`src/rtl/math_unit.sv`:
```
// -----------------------------------------------------------------------------
// math_unit
//   Registered add / subtract / accumulate / accumulator-clear unit with a
//   valid/ready handshake on both sides and a persistent accumulator.
//   One result register: a new transaction is accepted whenever that register
//   is empty or is being drained in the same cycle (full throughput).
//
// Parameters
//   WIDTH      operand, result and accumulator width (>= 2)
//
// Ports
//   clk        clock, rising edge
//   rst_n      asynchronous active-low reset
//   in_valid   operand/opcode presented
//   in_ready   unit can accept this cycle (!out_valid || out_ready)
//   op         00 ADD, 01 SUB, 10 ACC (acc + a), 11 CLR (clear accumulator)
//   a, b       operands (b ignored for ACC and CLR)
//   out_valid  result register holds an unconsumed result
//   out_ready  downstream consumes the result
//   result     registered result
//   carry      unsigned carry-out (ADD/ACC) or borrow (SUB), 0 for CLR
//   overflow   two's-complement signed overflow, 0 for CLR
//   zero       result == 0
//   acc        current accumulator value
//
// Build option
//   MATH_UNIT_SAT_EN  when defined, signed overflow clamps result (and the
//                     accumulator for ACC) to the signed limit in the
//                     direction of the true result; carry is still taken
//                     from the unclamped operation. Undefined: wrap only.
// -----------------------------------------------------------------------------
module math_unit #(
  parameter int WIDTH = 4
) (
  input  logic             clk,
  input  logic             rst_n,
  input  logic             in_valid,
  output logic             in_ready,
  input  logic [1:0]       op,
  input  logic [WIDTH-1:0] a,
  input  logic [WIDTH-1:0] b,
  output logic             out_valid,
  input  logic             out_ready,
  output logic [WIDTH-1:0] result,
  output logic             carry,
  output logic             overflow,
  output logic             zero,
  output logic [WIDTH-1:0] acc
);

  localparam logic [1:0] OP_ADD = 2'b00;
  localparam logic [1:0] OP_SUB = 2'b01;
  localparam logic [1:0] OP_ACC = 2'b10;
  localparam logic [1:0] OP_CLR = 2'b11;

  logic                    r_vld_p1;
  logic        [WIDTH-1:0] r_result_p1;
  logic                    r_carry_p1;
  logic                    r_ovf_p1;
  logic        [WIDTH-1:0] r_acc;

  logic                    w_accept;
  logic signed [WIDTH-1:0] w_x_p0;
  logic signed [WIDTH-1:0] w_y_p0;
  logic        [WIDTH:0]   w_sum_p0;
  logic                    w_ovf_p0;
  logic        [WIDTH-1:0] w_res_p0;

`ifdef MATH_UNIT_SAT_EN
  // Clamp to the signed limit on the side the true result lies. On overflow
  // the true result always has the sign of the first operand.
  function automatic logic [WIDTH-1:0] sat_clamp(
    input logic [WIDTH-1:0] wrapped,
    input logic             ovf,
    input logic             neg_dir
  );
    if (!ovf) begin
      return wrapped;
    end
    if (neg_dir) begin
      return {1'b1, {(WIDTH-1){1'b0}}};
    end
    return {1'b0, {(WIDTH-1){1'b1}}};
  endfunction
`endif

  assign in_ready = !r_vld_p1 || out_ready;
  assign w_accept = in_valid && in_ready;

  // Stage p0: operand select and arithmetic
  always_comb begin
    // ACC reuses the adder with the accumulator as first operand
    w_x_p0   = (op == OP_ACC) ? r_acc : a;
    w_y_p0   = (op == OP_ACC) ? a : b;
    w_sum_p0 = '0;
    w_ovf_p0 = 1'b0;
    case (op)
      OP_ADD, OP_ACC: begin
        w_sum_p0 = {1'b0, w_x_p0} + {1'b0, w_y_p0};
        w_ovf_p0 = (w_x_p0[WIDTH-1] == w_y_p0[WIDTH-1]) &&
                   (w_sum_p0[WIDTH-1] != w_x_p0[WIDTH-1]);
      end
      OP_SUB: begin
        // Bit WIDTH of the extended difference is the borrow (a < b)
        w_sum_p0 = {1'b0, w_x_p0} - {1'b0, w_y_p0};
        w_ovf_p0 = (w_x_p0[WIDTH-1] != w_y_p0[WIDTH-1]) &&
                   (w_sum_p0[WIDTH-1] != w_x_p0[WIDTH-1]);
      end
      default: begin
        w_sum_p0 = '0;
        w_ovf_p0 = 1'b0;
      end
    endcase
`ifdef MATH_UNIT_SAT_EN
    w_res_p0 = sat_clamp(w_sum_p0[WIDTH-1:0], w_ovf_p0, w_x_p0[WIDTH-1]);
`else
    w_res_p0 = w_sum_p0[WIDTH-1:0];
`endif
  end

  // Stage p1: result register and accumulator
  always_ff @(posedge clk or negedge rst_n) begin
    if (!rst_n) begin
      r_vld_p1    <= 1'b0;
      r_result_p1 <= '0;
      r_carry_p1  <= 1'b0;
      r_ovf_p1    <= 1'b0;
      r_acc       <= '0;
    end else if (w_accept) begin
      r_vld_p1    <= 1'b1;
      r_result_p1 <= w_res_p0;
      r_carry_p1  <= w_sum_p0[WIDTH];
      r_ovf_p1    <= w_ovf_p0;
      // CLR produces a zero result, so ACC and CLR both load w_res_p0
      if (op == OP_ACC || op == OP_CLR) begin
        r_acc <= w_res_p0;
      end
    end else if (out_ready) begin
      r_vld_p1 <= 1'b0;
    end
  end

  assign out_valid = r_vld_p1;
  assign result    = r_result_p1;
  assign carry     = r_carry_p1;
  assign overflow  = r_ovf_p1;
  assign zero      = (r_result_p1 == '0);
  assign acc       = r_acc;

endmodule

```
`config.mk`:
```
export PLATFORM = asap7
export DESIGN_NAME = math_unit
export DESIGN_NICKNAME = d
export VERILOG_FILES = /design/src/rtl/math_unit.sv
export SDC_FILE = /design/constraint.sdc
export NUM_CORES = 1
export LEC_CHECK = 0
export BUFFER_PORTS_ARGS = -buffer_cell BUFx2_ASAP7_75t_R
export CORE_UTILIZATION = 54
export CORNER = TC
export CTS_BUF_LIST = BUFx16f_ASAP7_75t_R
export DETAILED_ROUTE_END_ITERATION = 8
export GPL_ROUTABILITY_DRIVEN = 1
export PLACE_DENSITY = 0.84
export SKIP_CTS_REPAIR_TIMING = 1
export SKIP_LAST_GASP = 1
export SYNTH_ARGS = -nofsm -noshare
export SYNTH_HDL_FRONTEND = slang
export SYNTH_SLANG_ARGS = --single-unit
```
`constraint.sdc`:
```
# times in ps, capacitances in fF
create_clock -name clk -period 385 [get_ports clk]
set_input_delay 19.25 -clock clk [delete_from_list [all_inputs] [get_ports clk]]
set_output_delay 19.25 -clock clk [all_outputs]
set_load 5 [all_outputs]
```
==> run_results.csv, run 1 <==
group,metric,value,unit
timing,setup_viol,0,
global_routing,grt_usage,7.257,%
floorplanning,dieArea,51.07,um2
power,vdd_drop_max,6.687,mV
timing,clock-skew-final,1.295,ps
power,cellLeakagePower,12.64,nW
power,power.density,9922,nW/um2
worst_setup_path,cp_max_fo,4,
worst_setup_path,reg2reg_slack,45,ps
timing,worst_slew_pin_slew,63.36,ps
floorplanning,die_w,7.146,um
route,ant_nets,0,
timing,hold_viol,0,
final_layout,syn_to_final_growth,29.36,%
synth,ys_types,29,
route,routed-wl-m3,140,um
placed_design,dp_cells,184,
worst_setup_path,worst_setup_path_end_kind,"flip-flop",
placed_design,gp_congestion,0.4712,
final_layout,finalNonFillerCells,189,
cts,cts-root-buf,"BUFx16f",
final_layout,nets,172,
cts,cts_buffer_depth,2,
route,drc,0,
route,m4RoutedLength,25,um
final_layout,final_cell_mix,"BUFx2 (27), INVx1 (21), DFFASRHQNx1 (11), TIEHIx1 (11)",
floorplanning,io_pins,27,
route,first_pass_iters,3,
timing,finalWorstSetupSlack,44.54,ps
synth,syn_avg_cell_area,0.1244,um2
cts,clk_pin_slew,8,ps
timing,drv_slew,0,
power,finalPower,0.1836,mW
synth,ys.flop_type,"DFFASRHQNx1",
final_layout,fin_util,75.00,%
global_routing,grt_max_degree,16,
worst_setup_path,crit_arrival,358,ps
timing,tns,0,ps
final_layout,layout_commonest_cell,"BUFx2",
route,wirelength,277,um
final_layout,fillers,141,
worst_setup_path,rr_endpoint,"result[3]",
timing,rsz0062_at_grt,"false",
floorplanning,fp.coreArea,24.67,um2
cts,clock_sinks,11,
cts,insertion_delay,35,ps
route,dr_total_vias,1146,
run,cap_violations,0,
timing,fin_crit_sh,88.43,%
timing,clock.fmax,2937,MHz
worst_setup_path,r2r-start,"acc[0]",
worst_setup_path,rr_worst_depth,8,
route,m2Wirelength,93,um
timing,holdWs,2.084,ps
synth,syn_area,14.30,um2
global_routing,grt-ovfl-total,0,
synth,synthCells,115,
route,routedWlPerCell,1.466,um
floorplanning,num_rows,18,
synth,synth-async-reset-ratio,100.0,%
route,via_per_inst,6.063,
placed_design,place.detailed.hpwl,235.2,um
cts,h-tree-depth,1,
floorplanning,start_util,57.98,%
placed_design,port_buffers,26,
final_layout,antenna_cells,0,
global_routing,grt_pass1_wl,470,um
placed_design,post-place-ws,46.82,ps
outcome,status,"finished, final reports clean",
timing,slew_headroom,80.20,%
timing,period_minus_slack,340.5,ps
cts,cts_tree,"done",
placed_design,place_area,17.42,um2
synth,ys_ff_latch,11,
worst_setup_path,cp-start-kind,"flip-flop",
final_layout,fin_area,18.50,um2
worst_setup_path,required,402,ps
cts,cts_buffers,3,
route,initialDrtViolationCount,32,
min_path,min_path_type,"in -> async",
floorplanning,die_h,7.146,um
final_layout,drive_gt1_share,40.52,%
synth,ys_seq_area_share,29.15,%
synth,ys_warn_count,1,
global_routing,grt_pass1_vias,1111,
worst_setup_path,crit_type,"reg -> reg",
-- metal layers --
metal	vias to the layer above	share of wire, %	track usage [%]
M1	452	-	-
M2	608	34	14.35
M3	72	51	15.22
M4	14	9.0	1.902
M5	0	6.1	3.973
M6	0	0	0
M7	-	0	0
-- registers in the layout, indices dropped and copies added, names as in the netlist --
signal,flops
result,4
overflow,1
acc,4
out_valid,1
carry,1
-- power by group --
part / internal [mW] / total [mW] / switching, mW / leakage [nW]
Clock: 0.0542 / 0.0696 / 0.0154 / 1.56
Sequential: 0.0380 / 0.0424 / 0.00442 / 1.96
Combinational: 0.0315 / 0.0716 / 0.0401 / 9.12
-- how the worst max path moves through the flow --
stage	startpoint	endpoint	slack [ps]	cells past startpoint
after CTS	acc[0]	result[3]	46	8
after floorplan	acc[0]	result[3]	31	8
after detailed placement	acc[0]	result[3]	47	8
after global placement	acc[0]	result[3]	48	8
final	acc[0]	result[3]	45	8
after global routing	acc[0]	result[3]	39	8
-- synth_stat cells (5+ instances only) --
cell type | n | area, um2
AND2x2 | 5 | 0.4374
AND3x1 | 5 | 0.4374
AND4x1 | 6 | 0.6124
AO21x1 | 7 | 0.6124
DFFASRHQNx1 | 11 | 4.170
INVx1 | 20 | 0.8748
OA211x2 | 6 | 0.6998
OA21x2 | 7 | 0.7144
OR3x1 | 6 | 0.5249
-- worst max-delay path: stages, from the launching register on --
cell and delay (ps):
DFFASRHQNx1 73, INVx1 20, AND4x1 38, NOR2x2 17, MAJx2 31, MAJx2 34, FAx1 48, AO221x1 39
OA21x2 22
-- area by class of cell --
type	count	area, um2	area share (%)
flip-flops and latches	11	4.170	22.54
inverters	21	0.9623	5.201
clock buffers	3	0.9623	5.201
multi-input cells	77	8.690	46.97
well taps	36	1.050	5.674
repair buffers	29	2.143	11.58
tie cells	11	0.4811	2.600
clock inverters	1	0.04374	0.2364
-- logic make-up (layout without fill, tap and decap cells) --
kind of cell    Yosys count  count (layout)  synth area share, %
simple gates             35              35                22.83
flops                    11              11                29.15
buf+inv                  26              54                9.786
compound gates           31              31                24.77
xor+xnor                  5               5                5.607
fa+ha+maj                 6               6                7.543
other cells               1              11               0.3058
No activity file was read; power rests on OpenSTA's default activity.
==> inputs of run 2 (changes only) <==
ABC_CLOCK_PERIOD_IN_PS = 385   (was unset)
BUFFER_PORTS_ARGS = unset   (was -buffer_cell BUFx2_ASAP7_75t_R)
CORE_UTILIZATION = 62   (was 54)
DONT_BUFFER_PORTS = 1   (was unset)
PLACE_DENSITY = 0.83   (was 0.84)
==> run_results.csv, run 2 (synthesized netlist as in run 1, its figures left out) <==
group,metric,value,unit
outcome,status,"finished, final reports clean",
global_routing,grt_usage,7.888,%
final_layout,multi_input_area,8.690,um2
global_routing,grt_pass1_vias,1035,
route,via_per_inst,6.540,
cts,cts-root-buf,"BUFx16f",
worst_setup_path,reg2reg_slack,43,ps
run,cap_violations,0,
floorplanning,fp.coreArea,21.81,um2
worst_setup_path,crit_type,"reg -> reg",
timing,period_minus_slack,342.2,ps
placed_design,place_area,15.47,um2
floorplanning,num_rows,17,
cts,h-tree-depth,1,
placed_design,port_buffers,0,
final_layout,fin_area,16.69,um2
floorplanning,dieArea,46.28,um2
route,wirelength,271,um
timing,clock.fmax,2922,MHz
cts,cts_tree,"done",
power,vdd_drop_max,5.727,mV
worst_setup_path,required,402,ps
floorplanning,io_pins,27,
timing,fin_crit_sh,88.88,%
route,ant_nets,0,
placed_design,gp_congestion,0.4927,
worst_setup_path,critPathBufInv,1,
global_routing,grt_pass1_wl,453,um
power,cellLeakagePower,10.88,nW
timing,clock-skew-final,1.029,ps
route,routedWlPerCell,1.663,um
final_layout,fillers,122,
final_layout,layout_commonest_cell,"INVx1",
placed_design,place.detailed.hpwl,215.5,um
timing,finalWorstSetupSlack,42.81,ps
final_layout,final_cell_mix,"INVx1 (21), DFFASRHQNx1 (11), TIEHIx1 (11), OA21x2 (7), AO21x1 (7)",
worst_setup_path,cp-start-kind,"flip-flop",
route,routed-wl-m3,136,um
min_path,min_path_type,"in -> async",
final_layout,syn_to_final_growth,16.72,%
cts,cts_buffer_depth,2,
worst_setup_path,cp_cell_sequence,"INVx1 -> AND4x1 -> NOR2x2 -> MAJx2 -> MAJx2 -> FAx1 -> AO221x1 -> OA21x2",
cts,clk_pin_slew,8,ps
timing,drv_slew,0,
final_layout,antenna_cells,0,
final_layout,final-seq-area,4.170,um2
final_layout,nets,148,
route,drc,0,
worst_setup_path,slowest_stage,"DFFASRHQNx1",
cts,insertion_delay,34,ps
global_routing,grt_max_degree,16,
route,first_pass_iters,4,
floorplanning,die_w,6.803,um
timing,hold_viol,0,
cts,cts_buffers,3,
route,dr_total_vias,1066,
timing,slew_headroom,79.95,%
cts,clock_sinks,11,
worst_setup_path,path_delay_family,"adder cells",
final_layout,drive_gt1_share,29.46,%
placed_design,post-place-ws,45.23,ps
global_routing,grt-ovfl-total,0,
worst_setup_path,worst_setup_path_end_kind,"flip-flop",
route,initialDrtViolationCount,42,
timing,worst_slew_pin_slew,64.17,ps
worst_setup_path,slowest_delay,72,ps
final_layout,fin_util,76.54,%
worst_setup_path,cp_max_fo,4,
route,m4RoutedLength,38,um
timing,tns,0,ps
timing,rsz0062_at_grt,"false",
floorplanning,die_h,6.803,um
worst_setup_path,crit_arrival,359,ps
worst_setup_path,path_common_cell,"MAJx2",
route,m2Wirelength,86,um
timing,setup_viol,0,
floorplanning,start_util,65.57,%
power,power.density,10370,nW/um2
-- run 2: routing by layer --
layer	track usage, %	share of wire [%]
M5	2.146	3.7
M6	0	0
M4	2.002	14
M7	0	0
M2	17.17	32
M3	16.95	50
-- run 2: layout make-up --
type | instances | area share (%)
Clock inverter | 1 | 0.2620
Multi-Input combinational cell | 77 | 52.05
Clock buffer | 3 | 5.764
Timing Repair Buffer | 5 | 2.358
Sequential cell | 11 | 24.98
Tie cell | 11 | 2.882
Inverter | 21 | 5.764
Tap cell | 34 | 5.939
-- run 2: final timing paths --
path                           start         to  cells after the start
hold reg to reg            result[0]  result[0]                      1
setup reg to reg              acc[0]  result[3]                      8
hold / removal                 rst_n  out_valid                      2
min in group clk               op[1]     acc[0]                      2
max in group asynchronous      rst_n     acc[1]                      2
setup / recovery              acc[0]  result[3]                      8
-- run 2: metrics by stage --
step,hold slack [ps],total power [mW],instances
detailed placement,-1.693,0.1025,156
floorplan,-1.913,0.09875,125
global placement,-1.737,0.1016,156
CTS,-38.89,0.1729,160
finish,3.084,0.1731,163
global route,4.726,0.1780,163
-- run 2: worst register-to-register path, delay by kind of cell (launching register included) --
family,cells,stage delay [ps]
buf+inv,1,22
flops,1,72
simple gates,2,55
compound gates,2,62
fa+ha+maj,3,113
-- run 2: where the power goes --
part	switching, mW	internal (mW)
combinational	0.0365	0.0249
sequential	0.00415	0.0380
clock	0.0154	0.0542
==> inputs of run 3 (changes only) <==
PLACE_DENSITY = unset   (was 0.83)
PLACE_DENSITY_LB_ADDON = 0.05   (was unset)
==> run_results.csv, run 3 (synthesized netlist as in run 1, its figures left out) <==
group,metric,value,unit
outcome,status,"finished, final reports clean",
route,routedWlPerCell,1.675,um
route,via_per_inst,6.393,
cts,cts_buffers,3,
power,cellLeakagePower,10.88,nW
worst_setup_path,worst_setup_path_end_kind,"flip-flop",
global_routing,grt-ovfl-total,0,
timing,hold_viol,0,
final_layout,nets,148,
timing,finalWorstSetupSlack,39.94,ps
global_routing,grt_usage,7.754,%
timing,worst_slew_pin_slew,70.28,ps
timing,period_minus_slack,345.1,ps
final_layout,multi_input_area,8.690,um2
placed_design,dp_cells,156,
worst_setup_path,r2r-start,"acc[0]",
global_routing,grt_pass1_wl,434,um
run,cap_violations,0,
worst_setup_path,reg2reg_slack,40,ps
final_layout,layout_commonest_cell,"INVx1",
power,vdd_drop_max,5.541,mV
route,ant_nets,0,
final_layout,fin_area,16.69,um2
worst_setup_path,critPathCapture,"result[3]",
floorplanning,dieArea,46.28,um2
cts,h-tree-depth,1,
cts,cts_buffer_depth,2,
route,wirelength,273,um
final_layout,fillers,131,
timing,fin_crit_sh,89.63,%
final_layout,syn_to_final_growth,16.72,%
worst_setup_path,cp_max_fo,4,
cts,cts_tree,"done",
placed_design,place_area,15.47,um2
final_layout,final-seq-area,4.170,um2
placed_design,port_buffers,0,
cts,insertion_delay,35,ps
timing,clock-skew-final,1.180,ps
global_routing,grt_pass1_vias,989,
worst_setup_path,rr_worst_depth,8,
floorplanning,num_rows,17,
floorplanning,io_pins,27,
global_routing,grt_max_degree,16,
placed_design,gp_congestion,0.4812,
power,power.density,10380,nW/um2
route,drc,0,
final_layout,final_cell_mix,"INVx1 (21), DFFASRHQNx1 (11), TIEHIx1 (11), OA21x2 (7), AO21x1 (7)",
final_layout,drive_gt1_share,29.46,%
cts,clock_sinks,11,
placed_design,post-place-ws,43.69,ps
floorplanning,fp.coreArea,21.81,um2
min_path,min_path_type,"in -> reg",
final_layout,antenna_cells,0,
worst_setup_path,crit_start,"acc[0]",
route,initialDrtViolationCount,16,
placed_design,place.detailed.hpwl,222,um
timing,clock.fmax,2898,MHz
worst_setup_path,required,402,ps
floorplanning,die_w,6.803,um
timing,rsz0062_at_grt,"false",
final_layout,fin_util,76.54,%
route,dr_total_vias,1042,
worst_setup_path,crit_arrival,362,ps
cts,clk_pin_slew,8,ps
timing,tns,0,ps
cts,cts-root-buf,"BUFx16f",
floorplanning,die_h,6.803,um
final_layout,finalNonFillerCells,163,
floorplanning,start_util,65.57,%
timing,slew_headroom,78.04,%
timing,drv_slew,0,
timing,setup_viol,0,
route,first_pass_iters,4,
worst_setup_path,crit_type,"reg -> reg",
worst_setup_path,cp-start-kind,"flip-flop",
worst_setup_path,rr_endpoint,"result[3]",
[run 3: metrics by stage]
stage                     hold slack, ps  total power, mW
after floorplan                   -1.913          0.09875
after global placement            -1.734           0.1017
after detailed placement          -1.712           0.1026
after CTS                         -39.12           0.1729
after global routing               3.420           0.1779
final                              2.784           0.1734
[run 3: how the worst min path moves through the flow]
| stage | end | cells after the start | startpoint |
|---|---|---|---|
| 6_report | acc[0] | 2 | op[1] |
| 5_1_grt | acc[1] | 2 | op[1] |
| 4_1_cts | carry | 0 | rst_n |
| 3_5_place_dp | out_valid | 0 | rst_n |
| 3_3_place_gp | out_valid | 0 | rst_n |
| 2_1_floorplan | acc[0] | 0 | rst_n |
[run 3: per-layer routing]
| layer | share of wire, % | vias to the layer above | routed length [um] | GRT usage [%] |
|---|---|---|---|---|
| M7 | 0 | - | 0 | 0 |
| M2 | 32 | 542 | 87 | 16.37 |
| M5 | 5.5 | 0 | 15 | 3.512 |
| M3 | 47 | 81 | 129 | 15.27 |
| M1 | - | 404 | - | - |
| M4 | 15 | 15 | 40 | 2.955 |
| M6 | 0 | 0 | 0 | 0 |
[run 3: layout make-up]
class                           count  area share [%]
Multi-Input combinational cell     77           52.05
Sequential cell                    11           24.98
Tap cell                           34           5.939
Clock buffer                        3           5.764
Inverter                           21           5.764
Tie cell                           11           2.882
Timing Repair Buffer                5           2.358
Clock inverter                      1          0.2620
[run 3: worst max-delay path, stage by stage, from the launching register on]
cell and delay [ps]:
DFFASRHQNx1 71, INVx1 21, AND4x1 38, NOR2x2 16, MAJx2 31, MAJx2 33
FAx1 51, AO221x1 41, OA21x2 22
[run 3: report_power, final]
group | total [mW] | internal, mW | switching [mW]
Sequential | 0.0421 | 0.0380 | 0.00413
Combinational | 0.0612 | 0.0249 | 0.0363
Clock | 0.0700 | 0.0542 | 0.0158
Total | 0.173 | 0.117 | 0.0562
